Note: the PDK is modified. The flow below ran on ASAP7 with modified .lib files, in which the cells' delays, pin capacitances and power were randomly rescaled. The results are therefore not those of the original ASAP7. The other PDK files (.lef, .gds, wire RC) are unchanged.

===== config.mk =====
export PLATFORM = asap7
export DESIGN_NAME = uart_cmd_ctrl
export DESIGN_NICKNAME = d
export VERILOG_FILES = /design/src/rtl/uart_cmd_pkg.sv /design/src/rtl/byte_fifo.sv /design/src/rtl/uart_cmd_ctrl.sv
export SDC_FILE = /design/constraint.sdc
export NUM_CORES = 1
export LEC_CHECK = 0
export BUFFER_PORTS_ARGS = -buffer_cell BUFx2_ASAP7_75t_R
export CAP_MARGIN = 20
export CORE_MARGIN = 1
export CORE_UTILIZATION = 25
export CORNER = TC
export CTS_BUF_LIST = BUFx4_ASAP7_75t_R
export DETAILED_ROUTE_END_ITERATION = 12
export PLACE_DENSITY = 0.48
export SYNTH_ARGS = -nofsm -noshare
export SYNTH_HDL_FRONTEND = slang
export SYNTH_SLANG_ARGS = --single-unit
export TC_NLDM_LIB_FILES = /design/modified/asap7sc7p5t_AO_RVT_TT_nldm_211120.lib /design/modified/asap7sc7p5t_INVBUF_RVT_TT_nldm_220122.lib /design/modified/asap7sc7p5t_OA_RVT_TT_nldm_211120.lib /design/modified/asap7sc7p5t_SIMPLE_RVT_TT_nldm_211120.lib /design/modified/asap7sc7p5t_SEQ_RVT_TT_nldm_220123.lib

===== constraint.sdc =====
# times in ps, capacitances in fF
create_clock -name i_Clock -period 400 [get_ports i_Clock]
set_input_delay 60 -clock i_Clock [delete_from_list [all_inputs] [get_ports i_Clock]]
set_output_delay 60 -clock i_Clock [all_outputs]
set_load 1 [all_outputs]

===== src/rtl/uart_cmd_pkg.sv =====
// Shared command codes, response bytes and FSM state encodings for uart_cmd_ctrl.
package uart_cmd_pkg;

    localparam logic [7:0] CMD_SET_DEF  = 8'hCA;
    localparam logic [7:0] CMD_OR_DEF   = 8'hCB;
    localparam logic [7:0] CMD_READ_DEF = 8'hCC;
    localparam logic [7:0] CMD_ECHO_DEF = 8'hCD;
    localparam logic [7:0] ACK_DEF      = 8'h06;
    localparam logic [7:0] NAK_DEF      = 8'h15;

    typedef enum logic [1:0] {
        IDLE     = 2'd0,
        WAIT_ARG = 2'd1,
        WAIT_CHK = 2'd2
    } parse_state_e;

    typedef enum logic {
        TX_IDLE = 1'b0,
        TX_WAIT = 1'b1
    } tx_state_e;

endpackage


===== src/rtl/byte_fifo.sv =====
// Synchronous FIFO, combinational head read; push/pop land on the same edge.
// A push while full is dropped unless a pop in that cycle frees the slot.
module byte_fifo #(
    parameter int DATA_W     = 8,
    parameter int FIFO_DEPTH = 4
) (
    input  logic                        i_Clock,
    input  logic                        i_Rst_n,
    input  logic                        push,
    input  logic [DATA_W-1:0]           push_dat,
    input  logic                        pop,
    output logic [DATA_W-1:0]           pop_dat,
    output logic                        full,
    output logic                        empty,
    output logic [$clog2(FIFO_DEPTH):0] count
);
    localparam int PTR_W = $clog2(FIFO_DEPTH);
    localparam int CNT_W = PTR_W + 1;

    logic [PTR_W-1:0]  wr_ptr_q, wr_ptr_d;
    logic [PTR_W-1:0]  rd_ptr_q, rd_ptr_d;
    logic [CNT_W-1:0]  cnt_q, cnt_d;
    logic [DATA_W-1:0] mem_q [FIFO_DEPTH];
    logic              wr_en, rd_en;

    assign full    = (cnt_q == CNT_W'(FIFO_DEPTH));
    assign empty   = (cnt_q == '0);
    assign count   = cnt_q;
    assign pop_dat = mem_q[rd_ptr_q];

    always_comb begin
        rd_en    = pop && !empty;
        wr_en    = push && (!full || rd_en);
        wr_ptr_d = wr_ptr_q;
        rd_ptr_d = rd_ptr_q;
        if (wr_en) wr_ptr_d = wr_ptr_q + PTR_W'(1);
        if (rd_en) rd_ptr_d = rd_ptr_q + PTR_W'(1);
        cnt_d = cnt_q + CNT_W'(wr_en) - CNT_W'(rd_en);
    end

    always_ff @(posedge i_Clock or negedge i_Rst_n) begin
        if (!i_Rst_n) begin
            wr_ptr_q <= '0;
            rd_ptr_q <= '0;
            cnt_q    <= '0;
        end else begin
            wr_ptr_q <= wr_ptr_d;
            rd_ptr_q <= rd_ptr_d;
            cnt_q    <= cnt_d;
        end
    end

    // Storage needs no reset: the count gates every read.
    always_ff @(posedge i_Clock) begin
        if (wr_en) mem_q[wr_ptr_q] <= push_dat;
    end

endmodule


===== src/rtl/uart_cmd_ctrl.sv =====
// UART command controller: cmd/arg frames update o_Led and queue one response byte, which is drained to TX one byte in flight.
// Effects land on the edge sampling the arg byte; i_Tx_Active stalls the drain, and a full FIFO drops responses (sticky o_Overflow). UART_CMD_CHECKSUM_EN adds a checksum byte.
module uart_cmd_ctrl
    import uart_cmd_pkg::*;
#(
    parameter int                DATA_W      = 8,
    parameter int                LED_W       = 3,
    parameter int                FIFO_DEPTH  = 4,
    parameter int                TIMEOUT_CYC = 100000,
    parameter logic [DATA_W-1:0] CMD_SET     = DATA_W'(CMD_SET_DEF),
    parameter logic [DATA_W-1:0] CMD_OR      = DATA_W'(CMD_OR_DEF),
    parameter logic [DATA_W-1:0] CMD_READ    = DATA_W'(CMD_READ_DEF),
    parameter logic [DATA_W-1:0] CMD_ECHO    = DATA_W'(CMD_ECHO_DEF),
    parameter logic [DATA_W-1:0] ACK_BYTE    = DATA_W'(ACK_DEF),
    parameter logic [DATA_W-1:0] NAK_BYTE    = DATA_W'(NAK_DEF)
) (
    input  logic              i_Clock,
    input  logic              i_Rst_n,
    input  logic              i_Rx_DV,
    input  logic [DATA_W-1:0] i_Rx_Byte,
    input  logic              i_Tx_Active,
    input  logic              i_Tx_Done,
    output logic              o_Tx_DV,
    output logic [DATA_W-1:0] o_Tx_Byte,
    output logic [LED_W-1:0]  o_Led,
    output logic              o_Busy,
    output logic              o_Overflow
);
    localparam int              TMR_W    = $clog2(TIMEOUT_CYC) + 1;
    localparam int              CNT_W    = $clog2(FIFO_DEPTH) + 1;
    localparam logic [TMR_W-1:0] TMR_LAST = TMR_W'(TIMEOUT_CYC - 1);

    parse_state_e      state_q, state_d;
    logic [DATA_W-1:0] cmd_q, cmd_d;
    logic [TMR_W-1:0]  timer_q, timer_d;
    logic [LED_W-1:0]  led_q, led_d;
    logic              ovf_q, ovf_d;
    tx_state_e         tx_state_q, tx_state_d;
    logic              tx_dv_q, tx_dv_d;
    logic [DATA_W-1:0] tx_byte_q, tx_byte_d;
`ifdef UART_CMD_CHECKSUM_EN
    logic [DATA_W-1:0] arg_q, arg_d;
`endif

    logic              push, pop;
    logic [DATA_W-1:0] push_dat, fifo_rdat;
    logic              fifo_full, fifo_empty;
    logic [CNT_W-1:0]  fifo_cnt;

    logic [DATA_W-1:0] exec_arg;
    logic [LED_W-1:0]  exec_led;
    logic [DATA_W-1:0] exec_rsp;

    function automatic logic is_cmd(input logic [DATA_W-1:0] b);
        return (b == CMD_SET) || (b == CMD_OR) || (b == CMD_READ) || (b == CMD_ECHO);
    endfunction

`ifdef UART_CMD_CHECKSUM_EN
    assign exec_arg = arg_q;
`else
    assign exec_arg = i_Rx_Byte;
`endif

    // Result of executing the latched command against exec_arg.
    always_comb begin
        exec_led = led_q;
        exec_rsp = ACK_BYTE;
        case (cmd_q)
            CMD_SET:  exec_led = exec_arg[LED_W-1:0];
            CMD_OR:   exec_led = led_q | exec_arg[LED_W-1:0];
            CMD_READ: exec_rsp = DATA_W'(led_q);
            CMD_ECHO: exec_rsp = exec_arg;
            default:  exec_rsp = NAK_BYTE;
        endcase
    end

    always_comb begin
        state_d  = state_q;
        cmd_d    = cmd_q;
        timer_d  = timer_q;
        led_d    = led_q;
        push     = 1'b0;
        push_dat = ACK_BYTE;
`ifdef UART_CMD_CHECKSUM_EN
        arg_d    = arg_q;
`endif
        case (state_q)
            IDLE: begin
                if (i_Rx_DV) begin
                    if (is_cmd(i_Rx_Byte)) begin
                        cmd_d   = i_Rx_Byte;
                        timer_d = '0;
                        state_d = WAIT_ARG;
                    end else begin
                        push     = 1'b1;
                        push_dat = NAK_BYTE;
                    end
                end
            end
            WAIT_ARG: begin
                timer_d = timer_q + TMR_W'(1);
                // A byte arriving on the timeout cycle still counts.
                if (i_Rx_DV) begin
`ifdef UART_CMD_CHECKSUM_EN
                    arg_d   = i_Rx_Byte;
                    timer_d = '0;
                    state_d = WAIT_CHK;
`else
                    led_d    = exec_led;
                    push     = 1'b1;
                    push_dat = exec_rsp;
                    state_d  = IDLE;
`endif
                end else if (timer_q == TMR_LAST) begin
                    push     = 1'b1;
                    push_dat = NAK_BYTE;
                    state_d  = IDLE;
                end
            end
`ifdef UART_CMD_CHECKSUM_EN
            WAIT_CHK: begin
                timer_d = timer_q + TMR_W'(1);
                if (i_Rx_DV) begin
                    push    = 1'b1;
                    state_d = IDLE;
                    if (i_Rx_Byte == (cmd_q ^ arg_q)) begin
                        led_d    = exec_led;
                        push_dat = exec_rsp;
                    end else begin
                        push_dat = NAK_BYTE;
                    end
                end else if (timer_q == TMR_LAST) begin
                    push     = 1'b1;
                    push_dat = NAK_BYTE;
                    state_d  = IDLE;
                end
            end
`endif
            default: state_d = IDLE;
        endcase
    end

    always_comb begin
        tx_state_d = tx_state_q;
        tx_dv_d    = 1'b0;
        tx_byte_d  = tx_byte_q;
        pop        = 1'b0;
        case (tx_state_q)
            TX_IDLE: begin
                if (!fifo_empty && !i_Tx_Active) begin
                    pop        = 1'b1;
                    tx_byte_d  = fifo_rdat;
                    tx_dv_d    = 1'b1;
                    tx_state_d = TX_WAIT;
                end
            end
            TX_WAIT: begin
                if (i_Tx_Done) tx_state_d = TX_IDLE;
            end
            default: tx_state_d = TX_IDLE;
        endcase
    end

    // Drop is only real when no same-cycle pop makes room.
    assign ovf_d = ovf_q | (push & fifo_full & ~pop);

    always_ff @(posedge i_Clock or negedge i_Rst_n) begin
        if (!i_Rst_n) begin
            state_q    <= IDLE;
            cmd_q      <= '0;
            timer_q    <= '0;
            led_q      <= '0;
            ovf_q      <= 1'b0;
            tx_state_q <= TX_IDLE;
            tx_dv_q    <= 1'b0;
            tx_byte_q  <= '0;
`ifdef UART_CMD_CHECKSUM_EN
            arg_q      <= '0;
`endif
        end else begin
            state_q    <= state_d;
            cmd_q      <= cmd_d;
            timer_q    <= timer_d;
            led_q      <= led_d;
            ovf_q      <= ovf_d;
            tx_state_q <= tx_state_d;
            tx_dv_q    <= tx_dv_d;
            tx_byte_q  <= tx_byte_d;
`ifdef UART_CMD_CHECKSUM_EN
            arg_q      <= arg_d;
`endif
        end
    end

    byte_fifo #(
        .DATA_W     (DATA_W),
        .FIFO_DEPTH (FIFO_DEPTH)
    ) u_rsp_fifo (
        .i_Clock  (i_Clock),
        .i_Rst_n  (i_Rst_n),
        .push     (push),
        .push_dat (push_dat),
        .pop      (pop),
        .pop_dat  (fifo_rdat),
        .full     (fifo_full),
        .empty    (fifo_empty),
        .count    (fifo_cnt)
    );

    fifo_cnt_bound: assert property (@(posedge i_Clock) disable iff (!i_Rst_n)
        fifo_cnt <= CNT_W'(FIFO_DEPTH));

    assign o_Tx_DV    = tx_dv_q;
    assign o_Tx_Byte  = tx_byte_q;
    assign o_Led      = led_q;
    assign o_Busy     = (state_q != IDLE);
    assign o_Overflow = ovf_q;

endmodule


===== asap7_excerpts/config.mk =====
# Some lines of asap7/config.mk
# A value set with ?= is a default, which the design's own settings replace.
export DONT_USE_CELLS          = *x1p*_ASAP7* *xp*_ASAP7*
export DONT_USE_CELLS          += SDF* ICG*
export MIN_ROUTING_LAYER       ?= M2
export MIN_CLK_ROUTING_LAYER   ?= M4
export MAX_ROUTING_LAYER       ?= M7

===== asap7_excerpts/tech.lef =====
# Some lines of asap7/lef/asap7_tech_1x_201209.lef
LAYER M2
  TYPE ROUTING ;
  DIRECTION HORIZONTAL ;
  WIDTH 0.018 ;
  PITCH 0.045 0.036 ;
END M2
LAYER M3
  TYPE ROUTING ;
  DIRECTION VERTICAL ;
  PITCH 0.036 ;
  WIDTH 0.018 ;
END M3
LAYER M4
  TYPE ROUTING ;
  DIRECTION HORIZONTAL ;
  PITCH 0.048 ;
  WIDTH 0.024 ;
END M4
LAYER M5
  TYPE ROUTING ;
  DIRECTION VERTICAL ;
  PITCH 0.048 ;
  WIDTH 0.024 ;
END M5
LAYER M6
  TYPE ROUTING ;
  DIRECTION HORIZONTAL ;
  PITCH 0.064 ;
  WIDTH 0.032 ;
END M6
LAYER M7
  TYPE ROUTING ;
  DIRECTION VERTICAL ;
  PITCH 0.064 ;
  WIDTH 0.032 ;
  TYPE ROUTING ;
  DIRECTION VERTICAL ;
END M7
# Some lines of asap7/lef/asap7sc7p5t_28_R_1x_220121a.lef
SITE asap7sc7p5t
  CLASS CORE ;
  SIZE 0.054 BY 0.270 ;
END asap7sc7p5t

===== asap7_excerpts/setRC.tcl =====
# Some lines of asap7/setRC.tcl
# Resistance in kohm and capacitance in fF, per um of wire. Final timing uses extracted values instead.
set_layer_rc -layer M2 -resistance 4.62311E-02 -capacitance 1.84542E-01
set_layer_rc -layer M3 -resistance 3.63251E-02 -capacitance 1.53955E-01
set_layer_rc -layer M4 -resistance 2.03083E-02 -capacitance 1.89434E-01
set_layer_rc -layer M5 -resistance 1.93005E-02 -capacitance 1.71593E-01
set_layer_rc -layer M6 -resistance 1.18619E-02 -capacitance 1.76146E-01
set_layer_rc -layer M7 -resistance 1.25311E-02 -capacitance 1.47030E-01
set_wire_rc -signal -resistance 3.23151E-02 -capacitance 1.73323E-01
set_wire_rc -clock -resistance 5.13971E-02 -capacitance 1.44549E-01

===== asap7_excerpts/modified/cells.lib =====
/* modified .lib (not the original values) */
/* An excerpt, not the whole library; the values are the modified ones that the flow read. It holds,
   for a selection of cell families, the type with the most total area after synthesis of run 1. It
   also covers part of the worst setup path after synthesis of run 1. Delay tables are given for
   some arcs of that path, cut to the rows and columns near its slews and loads. Of an arc's
   conditions, only those that set its delay on the path are kept. The other tables are samples, cut
   to their first index points. All files have the units and conditions of the first. Everything
   else is left out. */
/* /design/modified/asap7sc7p5t_AO_RVT_TT_nldm_211120.lib (modified) */
library (asap7sc7p5t_AO_RVT_TT_nldm_211120) {
  delay_model : table_lookup;
  capacitive_load_unit (1,ff);
  leakage_power_unit : "1pW";
  time_unit : "1ps";
  voltage_unit : "1V";
  nom_voltage : 0.7;
  lu_table_template (delay_template_7x7_x1) {
    variable_1 : input_net_transition;
    variable_2 : total_output_net_capacitance;
  }
  cell (AO21x1_ASAP7_75t_R) {
    area : 0.08748;
    leakage_power () {
      value : 95.8531;
    }
    pin (Y) {
      direction : output;
      function : "(A1 * A2) + (B)";
      max_capacitance : 46.08;
      timing () {
        related_pin : "A2";
        timing_sense : positive_unate;
        timing_type : combinational;
        cell_fall (delay_template_7x7_x1) {
          index_1 ("20, 40");
          index_2 ("1.44, 2.88");
          values ( \
            "30.83, 36.9344", \
            "36.7581, 43.0751" \
          );
        }
      }
    }
    pin (A1) {
      direction : input;
      capacitance : 0.4337;
      rise_capacitance : 0.4337;
      fall_capacitance : 0.427034;
    }
    pin (A2) {
      direction : input;
      capacitance : 0.444616;
      rise_capacitance : 0.444616;
      fall_capacitance : 0.444296;
    }
    pin (B) {
      direction : input;
      capacitance : 0.445175;
      rise_capacitance : 0.440318;
      fall_capacitance : 0.445175;
    }
  }
}
/* /design/modified/asap7sc7p5t_INVBUF_RVT_TT_nldm_220122.lib (modified) */
library (asap7sc7p5t_INVBUF_RVT_TT_nldm_211120) {
  lu_table_template (delay_template_7x7_x1) {
    variable_1 : input_net_transition;
    variable_2 : total_output_net_capacitance;
  }
  cell (BUFx2_ASAP7_75t_R) {
    area : 0.0729;
    leakage_power () {
      value : 102.319;
    }
    pin (Y) {
      direction : output;
      function : "A";
      max_capacitance : 92.16;
      timing () {
        related_pin : "A";
        timing_sense : positive_unate;
        timing_type : combinational;
        cell_fall (delay_template_7x7_x1) {
          index_1 ("5, 10");
          index_2 ("1.44, 2.88");
          values ( \
            "25.4872, 29.6944", \
            "27.8129, 32.0501" \
          );
        }
      }
    }
    pin (A) {
      direction : input;
      capacitance : 0.432766;
      rise_capacitance : 0.432766;
      fall_capacitance : 0.432726;
    }
  }
  cell (INVx1_ASAP7_75t_R) {
    area : 0.04374;
    leakage_power () {
      value : 29.1605;
    }
    pin (Y) {
      direction : output;
      function : "!A";
      max_capacitance : 46.08;
      timing () {
        related_pin : "A";
        timing_sense : negative_unate;
        timing_type : combinational;
        cell_rise (delay_template_7x7_x1) {
          index_1 ("5, 10");
          index_2 ("0.72, 1.44");
          values ( \
            "8.70301, 12.4", \
            "10.9612, 14.636" \
          );
        }
      }
    }
    pin (A) {
      direction : input;
      capacitance : 0.471145;
      rise_capacitance : 0.471145;
      fall_capacitance : 0.470932;
    }
  }
}
/* /design/modified/asap7sc7p5t_OA_RVT_TT_nldm_211120.lib (modified) */
library (asap7sc7p5t_OA_RVT_TT_nldm_211120) {
  lu_table_template (delay_template_7x7_x1) {
    variable_1 : input_net_transition;
    variable_2 : total_output_net_capacitance;
  }
  power_lut_template (power_template_7x7_x1) {
    variable_1 : input_transition_time;
    variable_2 : total_output_net_capacitance;
  }
  cell (OA21x2_ASAP7_75t_R) {
    area : 0.10206;
    leakage_power () {
      value : 122.697;
    }
    pin (Y) {
      direction : output;
      function : "(A1 * B) + (A2 * B)";
      max_capacitance : 92.16;
      timing () {
        related_pin : "A1";
        timing_sense : positive_unate;
        timing_type : combinational;
        cell_rise (delay_template_7x7_x1) {
          index_1 ("5, 10, 20");
          index_2 ("1.44, 2.88");
          values ( \
            "29.0282, 34.1035", \
            "31.1212, 36.1931", \
            "35.6769, 40.6718" \
          );
        }
      }
      internal_power () {
        related_pin : "B";
        when : "(!A1 * A2)";
        rise_power (power_template_7x7_x1) {
          index_1 ("5, 10");
          index_2 ("1.44, 2.88");
          values ( \
            "0.197377, 0.206915", \
            "0.193169, 0.20242" \
          );
        }
      }
    }
    pin (A1) {
      direction : input;
      capacitance : 0.360545;
      rise_capacitance : 0.355644;
      fall_capacitance : 0.360545;
    }
    pin (A2) {
      direction : input;
      capacitance : 0.380179;
      rise_capacitance : 0.379551;
      fall_capacitance : 0.380179;
    }
    pin (B) {
      direction : input;
      capacitance : 0.372225;
      rise_capacitance : 0.372225;
      fall_capacitance : 0.367322;
    }
  }
}
/* /design/modified/asap7sc7p5t_SIMPLE_RVT_TT_nldm_211120.lib (modified) */
library (asap7sc7p5t_SIMPLE_RVT_TT_nldm_211120) {
  lu_table_template (delay_template_7x7_x1) {
    variable_1 : input_net_transition;
    variable_2 : total_output_net_capacitance;
  }
  power_lut_template (power_template_7x7_x1) {
    variable_1 : input_transition_time;
    variable_2 : total_output_net_capacitance;
  }
  cell (AND2x2_ASAP7_75t_R) {
    area : 0.08748;
    leakage_power () {
      value : 64.408;
    }
    pin (Y) {
      direction : output;
      function : "(A * B)";
      max_capacitance : 92.16;
      timing () {
        related_pin : "A";
        timing_sense : positive_unate;
        timing_type : combinational;
        cell_rise (delay_template_7x7_x1) {
          index_1 ("5, 10");
          index_2 ("1.44, 2.88");
          values ( \
            "29.04, 34.3949", \
            "30.8502, 36.189" \
          );
        }
      }
    }
    pin (A) {
      direction : input;
      capacitance : 0.449493;
      rise_capacitance : 0.449493;
      fall_capacitance : 0.437196;
    }
    pin (B) {
      direction : input;
      capacitance : 0.489479;
      rise_capacitance : 0.489203;
      fall_capacitance : 0.489479;
    }
  }
  cell (FAx1_ASAP7_75t_R) {
    area : 0.20412;
    leakage_power () {
      value : 159.142;
    }
    pin (CON) {
      direction : output;
      function : "(!A * !B) + (!A * !CI) + (!B * !CI)";
      max_capacitance : 46.08;
      timing () {
        related_pin : "CI";
        timing_sense : negative_unate;
        timing_type : combinational;
        when : "(!A * B)";
        cell_rise (delay_template_7x7_x1) {
          index_1 ("5, 10, 20");
          index_2 ("0.72, 1.44");
          values ( \
            "27.2379, 35.8074", \
            "29.5063, 38.0401", \
            "33.9427, 42.6047" \
          );
        }
      }
    }
    pin (SN) {
      direction : output;
      function : "(A * B * !CI) + (A * !B * CI) + (!A * B * CI) + (!A * !B * !CI)";
      max_capacitance : 46.08;
    }
    pin (A) {
      direction : input;
      capacitance : 1.57119;
      rise_capacitance : 1.56803;
      fall_capacitance : 1.57119;
    }
    pin (B) {
      direction : input;
      capacitance : 1.71717;
      rise_capacitance : 1.71644;
      fall_capacitance : 1.71717;
    }
    pin (CI) {
      direction : input;
      capacitance : 1.28524;
      rise_capacitance : 1.28338;
      fall_capacitance : 1.28524;
    }
  }
  cell (NAND2x1_ASAP7_75t_R) {
    area : 0.08748;
    leakage_power () {
      value : 73.9008;
    }
    pin (Y) {
      direction : output;
      function : "(!A) + (!B)";
      max_capacitance : 46.08;
      timing () {
        related_pin : "A";
        timing_sense : negative_unate;
        timing_type : combinational;
        cell_rise (delay_template_7x7_x1) {
          index_1 ("5, 10, 20");
          index_2 ("0.72, 1.44");
          values ( \
            "17.6411, 22.6802", \
            "20.5572, 25.7618", \
            "26.7762, 31.8826" \
          );
        }
      }
      internal_power () {
        related_pin : "B";
        rise_power (power_template_7x7_x1) {
          index_1 ("5, 10, 20");
          index_2 ("0.72, 1.44");
          values ( \
            "0.230735, 0.239914", \
            "0.221658, 0.228849", \
            "0.212678, 0.21815" \
          );
        }
      }
    }
    pin (A) {
      direction : input;
      capacitance : 0.633717;
      rise_capacitance : 0.633717;
      fall_capacitance : 0.610541;
    }
    pin (B) {
      direction : input;
      capacitance : 0.633812;
      rise_capacitance : 0.63286;
      fall_capacitance : 0.633812;
    }
  }
  cell (NOR2x1_ASAP7_75t_R) {
    area : 0.08748;
    leakage_power () {
      value : 40.2108;
    }
    pin (Y) {
      direction : output;
      function : "(!A * !B)";
      max_capacitance : 46.08;
      timing () {
        related_pin : "A";
        timing_sense : negative_unate;
        timing_type : combinational;
        cell_rise (delay_template_7x7_x1) {
          index_1 ("5, 10");
          index_2 ("0.72, 1.44, 2.88");
          values ( \
            "16.3332, 21.2707, 30.9977", \
            "18.9793, 23.9558, 33.7333" \
          );
        }
      }
    }
    pin (A) {
      direction : input;
      capacitance : 0.64087;
      rise_capacitance : 0.616796;
      fall_capacitance : 0.64087;
    }
    pin (B) {
      direction : input;
      capacitance : 0.650995;
      rise_capacitance : 0.650995;
      fall_capacitance : 0.649414;
    }
  }
  cell (OR2x2_ASAP7_75t_R) {
    area : 0.08748;
    pin (Y) {
      direction : output;
      function : "(A) + (B)";
      max_capacitance : 92.16;
      timing () {
        related_pin : "A";
        timing_sense : positive_unate;
        timing_type : combinational;
        cell_fall (delay_template_7x7_x1) {
          index_1 ("10, 20, 40");
          index_2 ("1.44, 2.88, 5.76");
          values ( \
            "23.9265, 27.2473, 32.7667", \
            "26.4513, 29.7741, 35.29", \
            "30.9594, 34.3103, 39.8867" \
          );
        }
      }
    }
    pin (A) {
      direction : input;
      capacitance : 0.410441;
      rise_capacitance : 0.401321;
      fall_capacitance : 0.410441;
    }
    pin (B) {
      direction : input;
      capacitance : 0.421819;
      rise_capacitance : 0.421819;
      fall_capacitance : 0.420843;
    }
  }
  cell (OR3x1_ASAP7_75t_R) {
    area : 0.08748;
    leakage_power () {
      value : 51.369;
    }
    pin (Y) {
      direction : output;
      function : "(A) + (B) + (C)";
      max_capacitance : 46.08;
      timing () {
        related_pin : "B";
        timing_sense : positive_unate;
        timing_type : combinational;
        cell_fall (delay_template_7x7_x1) {
          index_1 ("10, 20, 40");
          index_2 ("2.88, 5.76, 11.52");
          values ( \
            "36.9512, 46.9353, 65.4807", \
            "39.273, 49.2586, 67.8179", \
            "43.7085, 53.7267, 72.2763" \
          );
        }
      }
    }
    pin (A) {
      direction : input;
      capacitance : 0.479122;
      rise_capacitance : 0.479122;
      fall_capacitance : 0.477424;
    }
    pin (B) {
      direction : input;
      capacitance : 0.44798;
      rise_capacitance : 0.438812;
      fall_capacitance : 0.44798;
    }
    pin (C) {
      direction : input;
      capacitance : 0.448212;
      rise_capacitance : 0.438188;
      fall_capacitance : 0.448212;
    }
  }
  cell (TIEHIx1_ASAP7_75t_R) {
    area : 0.04374;
    leakage_power () {
      value : 0.403343;
    }
    pin (H) {
      direction : output;
      function : "1";
    }
  }
  cell (XNOR2x2_ASAP7_75t_R) {
    area : 0.16038;
    leakage_power () {
      value : 127.73;
    }
    pin (Y) {
      direction : output;
      function : "(A * B) + (!A * !B)";
      max_capacitance : 92.16;
      timing () {
        related_pin : "B";
        timing_sense : negative_unate;
        timing_type : combinational;
        when : "!A";
        cell_fall (delay_template_7x7_x1) {
          index_1 ("20, 40, 80");
          index_2 ("1.44, 2.88");
          values ( \
            "37.4734, 41.0453", \
            "41.3186, 44.8858", \
            "46.8353, 50.3767" \
          );
        }
      }
    }
    pin (A) {
      direction : input;
      capacitance : 0.671132;
      rise_capacitance : 0.668191;
      fall_capacitance : 0.671132;
    }
    pin (B) {
      direction : input;
      capacitance : 0.64884;
      rise_capacitance : 0.64884;
      fall_capacitance : 0.576681;
    }
  }
}
/* /design/modified/asap7sc7p5t_SEQ_RVT_TT_nldm_220123.lib (modified) */
library (asap7sc7p5t_SEQ_RVT_TT_nldm_220123) {
  lu_table_template (delay_template_7x7) {
    variable_1 : input_net_transition;
    variable_2 : total_output_net_capacitance;
  }
  power_lut_template (passive_power_template_7x1) {
    variable_1 : input_transition_time;
  }
  cell (DFFASRHQNx1_ASAP7_75t_R) {
    area : 0.37908;
    leakage_power () {
      value : 150.049;
    }
    pin (QN) {
      direction : output;
      function : "IQN";
      max_capacitance : 46.08;
      timing () {
        related_pin : "CLK";
        timing_sense : non_unate;
        timing_type : rising_edge;
        cell_fall (delay_template_7x7) {
          index_1 ("5, 10, 20");
          index_2 ("1.44, 2.88, 5.76");
          values ( \
            "88.3622, 102.168, 122.581", \
            "90.984, 104.797, 125.209", \
            "96.0897, 109.905, 130.321" \
          );
        }
      }
    }
    pin (CLK) {
      direction : input;
      capacitance : 0.3194;
      rise_capacitance : 0.3194;
      fall_capacitance : 0.318156;
      internal_power () {
        when : "(!D * !RESETN * !SETN * !QN)";
        rise_power (passive_power_template_7x1) {
          index_1 ("5, 10");
          values ( \
            "0.38984, 0.385598" \
          );
        }
      }
    }
    pin (D) {
      direction : input;
      capacitance : 0.387559;
      rise_capacitance : 0.387559;
      fall_capacitance : 0.385541;
    }
    pin (RESETN) {
      direction : input;
      capacitance : 0.510455;
      rise_capacitance : 0.510455;
      fall_capacitance : 0.508754;
    }
    pin (SETN) {
      direction : input;
      capacitance : 0.74482;
      rise_capacitance : 0.743296;
      fall_capacitance : 0.74482;
    }
    ff (IQN,IQNN) {
      clear : "!SETN";
      clocked_on : "CLK";
      next_state : "!D";
      preset : "!RESETN";
    }
  }
}

Results with the modified .lib:
# ---- After elaboration in Yosys (flattened, before gate mapping)
# Memory sizes are Yosys's and may differ from the RTL's. A register that Yosys moved wholly into a read port is not among the register bits.
# Cells that the tools add are included.
dict set report op_classes {
  muxes 26
  n_reduce_logical 22
  n_bitwise 6
  n_addsub 5
  eq_ne 14
}
# operator count
set ops {}
lappend ops {{$eq A8 B8 Y1 const B} 8}
lappend ops {{$mux W18} 2}
lappend ops {{$pmux W18 S2} 1}
lappend ops {{$pmux W8 S3} 1}
lappend ops {{$add A18 B1 Y18 const B} 1}
lappend ops {{$eq A18 B17 Y1 const B} 1}
lappend ops {{$pmux W8 S2} 1}
lappend ops {{$mux W5} 3}
lappend ops {{$reduce_and A3 Y1} 4}
lappend ops {{$mux W1} 9}
lappend ops {{$mux W2} 4}
lappend ops {{$mux W8} 1}
lappend ops {{$pmux W3 S2} 1}
lappend ops {{$reduce_bool A2 Y1} 3}
lappend ops {{$add A2 B1 Y2 const B} 2}
lappend ops {{$logic_not A1 Y1} 4}
lappend ops {{$logic_or A1 B1 Y1} 4}
lappend ops {{$ne A2 B2 Y1 const B} 2}
lappend ops {{$pmux W1 S2} 2}
lappend ops {{$pmux W2 S2} 1}
lappend ops {{$add A3 B1 Y3} 1}
lappend ops {{$eq A3 B3 Y1 const B} 1}
lappend ops {{$logic_and A1 B1 Y1} 3}
lappend ops {{$logic_not A3 Y1} 1}
lappend ops {{other kinds (10)} 12}
dict set report totals {
  out_inout_bits 14
  word_cells 84
  input_bits 13
  regBits 41
  n_memories 1
  mem_bits_rw 32
}
# memory words width read_ports rd_ports_with_merged_regs wr line
set mem_list {}
lappend mem_list {u_rsp_fifo.mem_q 4 8 1 1 1 byte_fifo.sv:23} ;# logic [DATA_W-1:0] mem_q [FIFO_DEPTH];

# ---- Longest topological paths before layout
# Gate-level depths: netlist of run 1.
dict set report logic_depth {
  word_depth 10
  ltp_mapped 11
}

# ---- Cells and area by module
# Synthesis of run 1 repeated with hierarchy kept, for this count alone.
dict set report unflattened {
  hier_cells 474
  hier_area_um2 64.429
}
# module area_per_inst_um2 instances seq_area_each_um2 cells_per_inst
set modules_own_cells {}
lappend modules_own_cells {uart_cmd_ctrl 33.519 1 15.542 234}
lappend modules_own_cells {byte_fifo 30.910 1 11.985 240}

# ---- Worst setup path after synthesis of run 1
# Ideal clock, no wire load.
dict set report synth_timing {
  path_type {flip-flop to flip-flop}
  startpoint {register timer_q[0]}
  endpoint {register u_rsp_fifo.cnt_q[2], in the netlist u_rsp_fifo.count[2]}
  required_time_ps 371.6
  path_buffers 1
  path_slack_ps -41.7
  path_stages_with_launch 10
  t_arrival_ps 413.3
  cell_sequence {DFFASRHQNx1 -> OR4x1 -> OR3x1 -> OR3x1 -> AO21x1 -> OR2x2 -> BUFx2 -> FAx1 -> XNOR2x2 -> XNOR2x2}
}
dict set report synth_between {
  elab_chain_len 7
}
# element line
set synth_rtl {}
lappend synth_rtl {{start, declared} uart_cmd_ctrl.sv:35} ;# logic [TMR_W-1:0] timer_q, timer_d;
lappend synth_rtl {{start signal, assigned} uart_cmd_ctrl.sv:183} ;# timer_q <= timer_d;
lappend synth_rtl {{$eq A18 B17 Y1} uart_cmd_ctrl.sv:114} ;# end else if (timer_q == TMR_LAST) begin
lappend synth_rtl {{$mux W1} uart_cmd_ctrl.sv:114}
lappend synth_rtl {{$mux W1} uart_cmd_ctrl.sv:103} ;# if (i_Rx_DV) begin
lappend synth_rtl {{$pmux W1 S2} uart_cmd_ctrl.sv:87} ;# case (state_q)
lappend synth_rtl {{$logic_and A1 B1 Y1} byte_fifo.sv:33} ;# wr_en = push && (!full || rd_en);
lappend synth_rtl {{$add A3 B1 Y3} byte_fifo.sv:38} ;# cnt_d = cnt_q + CNT_W'(wr_en) - CNT_W'(rd_en);
lappend synth_rtl {{$sub A3 B1 Y3} byte_fifo.sv:38}
lappend synth_rtl {{named net u_rsp_fifo.cnt_d[2]} byte_fifo.sv:22} ;# logic [CNT_W-1:0] cnt_q, cnt_d;
lappend synth_rtl {{end signal, assigned} byte_fifo.sv:49} ;# cnt_q <= cnt_d;
lappend synth_rtl {{end, declared} byte_fifo.sv:22}
# The timed path passes the listed nets, and every way through them passes these cells.
# A chain may end at the register's enable or synchronous reset.

# ---- Worst setup path after layout of run 1
dict set report layout_timing {
  startpoint {register timer_q[2]}
  endpoint {register u_rsp_fifo.cnt_q[2], in the netlist u_rsp_fifo.count[2]}
}
# Same word-level chain as after synthesis.

# ---- Use of the excerpt's cells after synthesis of run 1
# cell_type count total_area_um2
set synth_cell_usage {}
lappend synth_cell_usage {DFFASRHQNx1 48 18.196}
lappend synth_cell_usage {OA21x2 37 3.776}
lappend synth_cell_usage {NAND2x1 41 3.587}
lappend synth_cell_usage {AO21x1 33 2.887}
lappend synth_cell_usage {BUFx2 39 2.843}
lappend synth_cell_usage {AND2x2 26 2.274}
lappend synth_cell_usage {INVx1 45 1.968}
lappend synth_cell_usage {OR3x1 17 1.487}
lappend synth_cell_usage {XNOR2x2 9 1.443}
lappend synth_cell_usage {NOR2x1 10 0.875}
lappend synth_cell_usage {OR2x2 6 0.525}
lappend synth_cell_usage {FAx1 1 0.204}
lappend synth_cell_usage {TIEHIx1 1 0.044}
lappend synth_cell_usage {{other types (22)} 130 21.855}
lappend synth_cell_usage {total 443 61.965}

# ---- Slew, load and delay along the worst setup path after synthesis of run 1
# Ideal clock, no wire load.
dict set report synth_launch {
  path_type {flip-flop to flip-flop}
  launch_clk_at_ps 0.0
}
# cell_type arc edges in_slew_ps fanout output_load_fF cell_delay_ps
set synth_arcs {}
lappend synth_arcs {DFFASRHQNx1 CLK->QN rise->fall 0.0 6 3.26 102.2}
lappend synth_arcs {OR4x1 A->Y fall->fall 61.7 6 2.80 54.2}
lappend synth_arcs {OR3x1 C->Y fall->fall 28.2 2 1.07 33.4}
lappend synth_arcs {OR3x1 B->Y fall->fall 14.8 7 3.11 38.8}
lappend synth_arcs {AO21x1 A2->Y fall->fall 26.7 4 2.24 36.3}
lappend synth_arcs {OR2x2 A->Y fall->fall 23.2 1 0.43 24.8}
lappend synth_arcs {BUFx2 A->Y fall->fall 7.7 1 1.29 26.3}
lappend synth_arcs {FAx1 CI->CON fall->rise 12.7 1 0.65 29.8}
lappend synth_arcs {XNOR2x2 B->Y rise->fall 51.6 1 0.58 40.8}
lappend synth_arcs {XNOR2x2 B->Y fall->rise 9.5 1 0.39 26.6}
dict set report synth_capture {
  t_arrival_ps 413.3
  required_time_ps 371.6
  path_slack_ps -41.7
}

Results with the modified .lib:
==> impl_metrics.yaml, run 1 <==
finish:
  layout-drive-gt1-share_pct: 39.5
  design_area_um2: 70.4
  final_cell_mix: "DFFASRHQNx1, TIEHIx1, INVx1, BUFx3, OA21x2"
  post-route-util_pct: 28.6
  syn_to_final_growth_pct: 13.6
  n_antenna_cell: 0
  final_net_count: 534
floorplan:
  ios: 27
  die-area_um2: 315
  fp-row-count: 58
  fp.dieH_um: 17.7
  coreArea_um2: 246
  start_util_pct: 25.2
  fp.dieW_um: 17.7
run:
  maxCapViolations: 0
global_route:
  m3_usage_pct: 8.73
  m2_usage_pct: 10.0
  overflow: 0
  grt_pass1_vias: 3596
  grt_start_max_net_pins: 25
  m4_usage_pct: 1.79
  track_usage_pct: 4.41
  busiest_layer: "M2"
  grt_pass1_wl_um: 1780
yosys:
  syn-cell-area_um2: 62.0
  yosysWarnings: 1
  synth.top_cell.area_share_pct: 29.4
  synth_area_leaders: "DFFASRHQNx1, DFFHQNx1, OA21x2, NAND2x1, AO21x1"
  synthArstFlopShare_pct: 60.0
  synth-seq-cells: 80
  seq_area_frac_synth_pct: 44.4
  synth_ff_type: "DFFASRHQNx1"
  postSynthAreaPerCell_um2: 0.140
  yosysUniqueCellTypes: 35
  postSynthCellCount: 443
  yosysTopAreaCell: "DFFASRHQNx1"
sta:
  max_clock_freq_mhz: 2560
  max_slew_margin_pct: 51.3
  rsz0062_at_grt: "yes"
  tightest_slew_ps: 156
  finClkSkew_ps: 4.19
  finalCriticalPeriod_ps: 391
  hold_violations: 0
  post-route-period-util_pct: 97.8
  hold_slack_ps: 18.7
  setup_violations: 0
  finalMaxSlewViolations: 0
critical_path:
  criticalPathCategory: "reg2reg"
  path_cells: "OR4x1 > OR3x1 > OR3x1 > AO21x1 > OR2x2 > FAx1 > XNOR2x2 > XNOR2x2"
  cp_max_fo: 4
  slowest_stage: "DFFASRHQNx1"
  reg2reg_depth: 8
  endpoint_kind: "flip-flop"
  cp.required_ps: 466
  crit_start: "timer_q[2]"
  crit_arrival_ps: 457
  cp_slowest_stage_delay_ps: 100
  cp-start-kind: "flip-flop"
  worstReg2RegStart: "timer_q[2]"
drt:
  wl_per_cell_um: 1.71
  wl_m2_um: 480
  via_per_inst: 5.89
  dr_wl_m3_um: 532
  wl_m4_um: 59
  drt_iter0_drc: 43
  vias: 3771
  drt-pass1-iter-count: 2
  ant_nets: 0
  wl_um: 1090
  drc: 0
power_and_ir_drop:
  power-per-cell-area_nw_per_um2: 17300
  irDropWorstVdd_mv: 4.25
  p_leak_uw: 0.0343
cts:
  cts_sinks: 80
  cts_max_path_buffers: 2
  clock_latency_ps: 88
  ctsRootBufferMaster: "BUFx4"
  clk_pin_slew_worst_paths_ps: 28
  tritoncts: "done"
  htreeDepth: 3
  cts_buffers: 9
place:
  dp_hpwl_um: 819
  portBuffers: 26
  dpl_cell_area_um2: 67.4
  place_congestion: 0.533
hold_path:
  hp-class: "in2async"
run_status:
  status: "completed"
synth_stat cells (4+ instances only):
library cell / count
NOR2x1: 10
AND3x1: 15
OAI21x1: 14
AO21x1: 33
BUFx2: 39
OR2x2: 6
OR3x1: 17
AOI21x1: 9
AND4x1: 4
BUFx6f: 12
BUFx12f: 4
NAND2x2: 8
DFFASRHQNx1: 48
INVx1: 45
OA21x2: 37
DFFHQNx1: 32
NAND2x1: 41
AND2x2: 26
XNOR2x2: 9
OR4x1: 8
sequential cells by signal (all words and copies together), names as in the netlist:
name and count:
o_Led 3, u_rsp_fifo.wr_ptr_q 2, o_Tx_DV 1, u_rsp_fifo.mem_q 32
cmd_q 8, o_Overflow 1, state_q 1, o_Tx_Byte 8
u_rsp_fifo.count 3, timer_q 18, tx_state_q 1, u_rsp_fifo.rd_ptr_q 2
per-layer routing:
| layer | part of all wire (%) | vias up |
|---|---|---|
| M3 | 49 | 110 |
| M7 | 0 | - |
| M6 | 0 | 0 |
| M4 | 5.4 | 25 |
| M5 | 1.8 | 0 |
| M1 | - | 1519 |
| M2 | 44 | 2117 |
logic make-up after synthesis:
family / Yosys count / synth area share [%]
compound gates: 104 / 17.5
xor+xnor: 11 / 2.85
fa+ha+maj: 1 / 0.329
buf+inv: 103 / 12.7
flops: 80 / 44.4
other cells: 1 / 0.0706
simple gates: 143 / 22.1
stage by stage:
step           total power (µW)  std cells  setup WS (ps)  setup TNS (ps)
3_3_place_gp               1070        605          -7.11           -42.7
3_5_place_dp               1080        605          -7.23           -42.3
6_report                   1220        640           8.90               0
4_1_cts                    1220        634           4.67               0
2_1_floorplan              1170        490          -38.7            -315
5_1_grt                    1260        640          -5.05           -7.53
area by class of cell:
class / instances / area, µm²
tap: 116 / 3.38
multi-input combinational: 259 / 27.6
clock buffer: 9 / 0.919
clock inverter: 6 / 0.423
tie: 48 / 2.10
sequential: 80 / 27.5
inverter: 45 / 1.97
fill: 1111 / 176
timing repair buffer: 77 / 6.46
report_power, final:
| part | total, µW | switching (µW) | internal [µW] |
|---|---|---|---|
| clock network | 147 | 65.6 | 81.0 |
| logic | 501 | 152 | 349 |
| registers | 569 | 57.5 | 512 |
repair_timing:
action | CTS | global route
setup buffers | 5 | 6
gates resized for setup | 1 | 0
pin swaps | 1 | 12
setup endpoints to repair | 8 | 26
hold endpoints to repair | 29 | 0
hold buffers | 9 | 0
final timing paths:
kind / slack, ps / end
setup reg to reg: 9 / u_rsp_fifo.count[2]
hold reg to reg: 81 / tx_state_q
max in group asynchronous: 278 / cmd_q[6]
setup / recovery: 9 / u_rsp_fifo.count[2]
hold / removal: 19 / cmd_q[1]
min in group i_Clock: 22 / tx_state_q
critical path, delay by kind of cell (launching register included):
family | cells | cell delay (ps)
XOR/XNOR | 2 | 68
AO/OA/AOI/OAI | 1 | 30
adder cells (fa/ha/maj) | 1 | 32
AND/OR/NAND/NOR | 4 | 139
flip-flops | 1 | 100
Power figures use the tool's default switching activity.
==> run 2, diff against run 1 <==
Settings changed: CELL_PAD_IN_SITES_DETAIL_PLACEMENT set to 1, CELL_PAD_IN_SITES_GLOBAL_PLACEMENT set to 1, CORE_MARGIN 1 to 0.5, PLACE_DENSITY 0.48 to 0.53.
Clock period 400 ps to 450 ps, I/O delays scaled along.
Results with the modified .lib:
==> impl_metrics.yaml, run 2 (synthesized netlist as in run 1, its figures left out) <==
run_status:
  status: "completed"
finish:
  post-route-util_pct: 27.1
  n_antenna_cell: 0
  largest_register_ffs: 32
  max_flop_register: "u_rsp_fifo.mem_q"
  syn_to_final_growth_pct: 7.34
  largest_registers: "u_rsp_fifo.mem_q x32, timer_q x18"
  final_net_count: 502
  layout-drive-gt1-share_pct: 31.6
  final_cell_mix: "DFFASRHQNx1, TIEHIx1, INVx1, NAND2x1, OA21x2"
global_route:
  grt_pass1_vias: 3557
  grt_pass1_wl_um: 1790
  grt_start_max_net_pins: 49
  track_usage_pct: 4.98
  overflow: 0
cts:
  ctsRootBufferMaster: "BUFx4"
  cts_buffers: 9
  htreeDepth: 3
  tritoncts: "done"
  clk_pin_slew_worst_paths_ps: 31
  cts_sinks: 80
  clock_latency_ps: 87
  cts_max_path_buffers: 2
hold_path:
  hp-class: "in2async"
critical_path:
  criticalPathCategory: "reg2reg"
  reg2reg_depth: 8
  cp.required_ps: 516
  cp-start-kind: "flip-flop"
  endpoint_kind: "flip-flop"
  ff2ff_setup_slack_ps: 17
  crit_arrival_ps: 499
  crit_family: "simple AND/OR/NAND/NOR gates"
  path_cells: "OR4x1 > OR3x1 > OR3x1 > AO21x1 > OR2x2 > FAx1 > XNOR2x2 > XNOR2x2"
  path_buf_inv: 0
  cp_slowest_stage_delay_ps: 105
  worstReg2RegStart: "timer_q[3]"
  reg2reg_to: "u_rsp_fifo.count[2]"
  cp_max_fo: 7
  slowest_stage: "DFFASRHQNx1"
drt:
  wl_um: 1110
  wl_per_cell_um: 1.82
  highest_layer: "M5"
  wl_m4_um: 47
  wl_m2_um: 496
  via_per_inst: 6.03
  drt_iter0_drc: 82
  ant_nets: 0
  drt-pass1-iter-count: 2
  vias: 3673
  dr_wl_m3_um: 547
  drc: 0
place:
  place_congestion: 0.502
  dp_hpwl_um: 813
  portBuffers: 26
  place_ws_ps: 18.8
power_and_ir_drop:
  irDropWorstVdd_mv: 4.28
  p_leak_uw: 0.0292
  power-per-cell-area_nw_per_um2: 15700
  finalPower_uw: 1040
floorplan:
  start_util_pct: 25.3
  ios: 27
  fp-row-count: 58
  fp.dieW_um: 16.7
  fp.dieH_um: 16.7
  coreArea_um2: 245
  die-area_um2: 280
sta:
  tightest_slew_ps: 238
  setup_tns_ps: 0
  setup_violations: 0
  finClkSkew_ps: 4.82
  finalCriticalPeriod_ps: 433
  worst_slack_ps: 16.9
  post-route-period-util_pct: 96.2
  finalMaxSlewViolations: 0
  hold_violations: 0
  max_clock_freq_mhz: 2310
  max_slew_margin_pct: 25.6
run:
  maxCapViolations: 0
## run 2: cell count changes in the layout (fill, tap and decap cells not counted), sizes merged
cell  previous run  this run
INV             51        52
BUF             86        54
## run 2: worst max-delay path by stage
stage | end | cells past startpoint | from
2_1_floorplan | u_rsp_fifo.count[2] | 9 | timer_q[0]
3_3_place_gp | u_rsp_fifo.count[2] | 8 | timer_q[3]
3_5_place_dp | u_rsp_fifo.count[2] | 8 | timer_q[3]
4_1_cts | u_rsp_fifo.count[2] | 8 | timer_q[3]
5_1_grt | u_rsp_fifo.count[2] | 8 | timer_q[3]
6_report | u_rsp_fifo.count[2] | 8 | timer_q[3]
## run 2: power breakdown
part	switching [µW]	total, µW	internal (µW)	leakage (µW)
clock network	64.4	140	75.6	0.00121
logic	129	400	272	0.0200
registers	48.4	503	455	0.00792
## run 2: worst reg2reg max path, delay by kind of cell, from the launching register on
| family | cells | stage delay, ps |
|---|---|---|
| AOI/OAI and AO/OA | 1 | 43 |
| xor gates and xnor gates | 2 | 69 |
| DFF | 1 | 105 |
| adders and majority gates | 1 | 31 |
| and+or+nand+nor | 4 | 165 |
## run 2: through the flow
step / hold WS [ps] / area, µm² / cells
2_1_floorplan: 35.3 / 64.0 / 490
5_1_grt: 2.42 / 66.5 / 609
4_1_cts: 0.152 / 66.1 / 604
3_3_place_gp: 81.6 / 64.4 / 586
3_5_place_dp: 83.3 / 64.4 / 586
6_report: 0.799 / 66.5 / 609
## run 2: routing by layer
layer	global-route usage, %	vias up
M1	-	1456
M2	11.7	2111
M3	9.82	86
M4	1.80	20
M5	1.09	0
M6	0	0
M7	0	-
## run 2: repair_timing
action,4_1_cts,5_1_grt
setup endpoints to repair,0,1
setup buffers,0,2
endpoints found under the hold margin,2,3
hold buffers,2,3
resized for setup,0,0
## run 2: cell type report
cell class | count | area [µm²]
clock buffers | 9 | 0.919
tie cells | 48 | 2.10
inverters | 45 | 1.97
repair buffers | 45 | 3.48
fillers | 1289 | 179
clock inverters | 7 | 0.612
multi-input cells | 259 | 26.5
flip-flops and latches | 80 | 27.5
well taps | 116 | 3.38
==> run 3, diff against run 2 <==
Settings changed: PLACE_DENSITY 0.53 to unset, PLACE_DENSITY_LB_ADDON set to 0.1.
Results with the modified .lib:
==> impl_metrics.yaml, run 3 (synthesized netlist as in run 1, its figures left out) <==
drt:
  drt_iter0_drc: 59
  drt-pass1-iter-count: 3
  wl_per_cell_um: 1.88
  wl_m4_um: 39
  wl_um: 1150
  via_per_inst: 5.98
  dr_wl_m3_um: 528
  vias: 3653
  wl_m2_um: 555
  drc: 0
  ant_nets: 0
sta:
  tightest_slew_ps: 182
  finalCriticalPeriod_ps: 421
  finClkSkew_ps: 5.60
  hold_slack_ps: 13.3
  max_slew_margin_pct: 43.1
  post-route-period-util_pct: 93.5
  setup_violations: 0
  rsz0062_at_grt: "no"
  setup_tns_ps: 0
  finalMaxSlewViolations: 0
  hold_violations: 0
  max_clock_freq_mhz: 2380
cts:
  clk_pin_slew_worst_paths_ps: 31
  cts_sinks: 80
  cts_hold_buf: 5
  post_cts_resized: 0
  cts_max_path_buffers: 2
  cts_buffers: 9
  htreeDepth: 3
  tritoncts: "done"
  clock_latency_ps: 88
  postCtsSetupRepairBufs: 0
  ctsRootBufferMaster: "BUFx4"
finish:
  fillers: 1261
  final_net_count: 504
  multiInputGateArea_um2: 26.5
  seq_area_um2: 27.5
  final_cell_mix: "DFFASRHQNx1, TIEHIx1, INVx1, NAND2x1, OA21x2"
  largest_register_ffs: 32
  largest_registers: "u_rsp_fifo.mem_q x32, timer_q x18"
  syn_to_final_growth_pct: 7.55
  n_antenna_cell: 0
  layout-drive-gt1-share_pct: 32.1
  fin_cells: 611
  max_flop_register: "u_rsp_fifo.mem_q"
run:
  maxCapViolations: 0
hold_path:
  hp-class: "in2async"
place:
  portBuffers: 26
  place_congestion: 0.506
  placed_cells: 589
  dp_hpwl_um: 852
critical_path:
  cp_slowest_stage_delay_ps: 108
  crit_family: "compound AO/OA/AOI/OAI gates"
  cp.required_ps: 520
  cp-start-kind: "flip-flop"
  slowest_stage: "DFFASRHQNx1"
  cp_max_fo: 16
  criticalPathCategory: "reg2reg"
  path_cells: "AND2x4 > OA211x2 > OR3x1 > AO21x1 > NAND2x1 > OA21x2"
  crit_arrival_ps: 491
  path_buf_inv: 0
  endpoint_kind: "flip-flop"
global_route:
  grt_start_max_net_pins: 38
  overflow: 0
  track_usage_pct: 5.24
  grt_pass1_vias: 3554
  grt_pass1_wl_um: 1840
floorplan:
  fp-row-count: 58
  start_util_pct: 25.3
  coreArea_um2: 245
  die-area_um2: 280
  ios: 27
  fp.dieW_um: 16.7
  fp.dieH_um: 16.7
power_and_ir_drop:
  power-per-cell-area_nw_per_um2: 15700
  p_leak_uw: 0.0293
  irDropWorstVdd_mv: 3.30
  finalPower_uw: 1050
run_status:
  status: "completed"
run 3: changes by cell type in the layout (fill, tap and decap cells not counted):
cell	before	now
INVx1	46	45
INVx3	0	2
INVx4	1	2
BUFx2	31	32
INVx5	3	0
INVx6	1	0
BUFx4	9	11
BUFx3	14	15
run 3: path summary, 6_finish.rpt:
path                                                to           startpoint  slack (ps)  cells after the start
worst min register to register              tx_state_q           tx_state_q          81                      1
worst max register to register  u_rsp_fifo.mem_q[0][3]  u_rsp_fifo.count[1]          29                      6
worst max-delay path            u_rsp_fifo.mem_q[0][3]  u_rsp_fifo.count[1]          29                      6
min in group i_Clock                          o_Led[0]         i_Rx_Byte[0]          26                      3
worst min-delay path                      o_Tx_Byte[5]              i_Rst_n          13                      2
max in group asynchronous                  timer_q[11]              i_Rst_n         310                      3
run 3: per-layer routing:
metal	vias to the layer above	track usage (%)	part of all wire (%)
M1	1460	-	-
M6	0	0	0
M2	2093	13.0	48
M3	77	9.71	46
M7	-	0	0
M5	0	1.77	2.1
M4	23	1.32	3.4
run 3: area by class of cell:
class / instances / share of cell area (%)
clock buffers: 11 / 1.68
clock inverters: 5 / 0.569
inverters: 45 / 2.95
multi-input cells: 259 / 39.8
flip-flops and latches: 80 / 41.3
well taps: 116 / 5.08
tie cells: 48 / 3.15
repair buffers: 47 / 5.47
run 3: through the flow:
stage / instance area (µm²) / setup WS [ps] / utilization, %
2_1_floorplan: 64.0 / 8.27 / -
3_3_place_gp: 64.7 / 30.2 / 26.4
3_5_place_dp: 64.7 / 27.0 / 26.4
4_1_cts: 66.6 / 24.7 / 27.1
5_1_grt: 66.6 / 11.2 / 27.2
6_report: 66.6 / 29.1 / 27.2
run 3: power by group:
part / internal (µW) / total, µW / leakage (µW) / switching [µW]
Combinational: 270 / 397 / 0.0201 / 127
Sequential: 455 / 504 / 0.00792 / 49.6
Clock: 85.8 / 146 / 0.00122 / 60.4
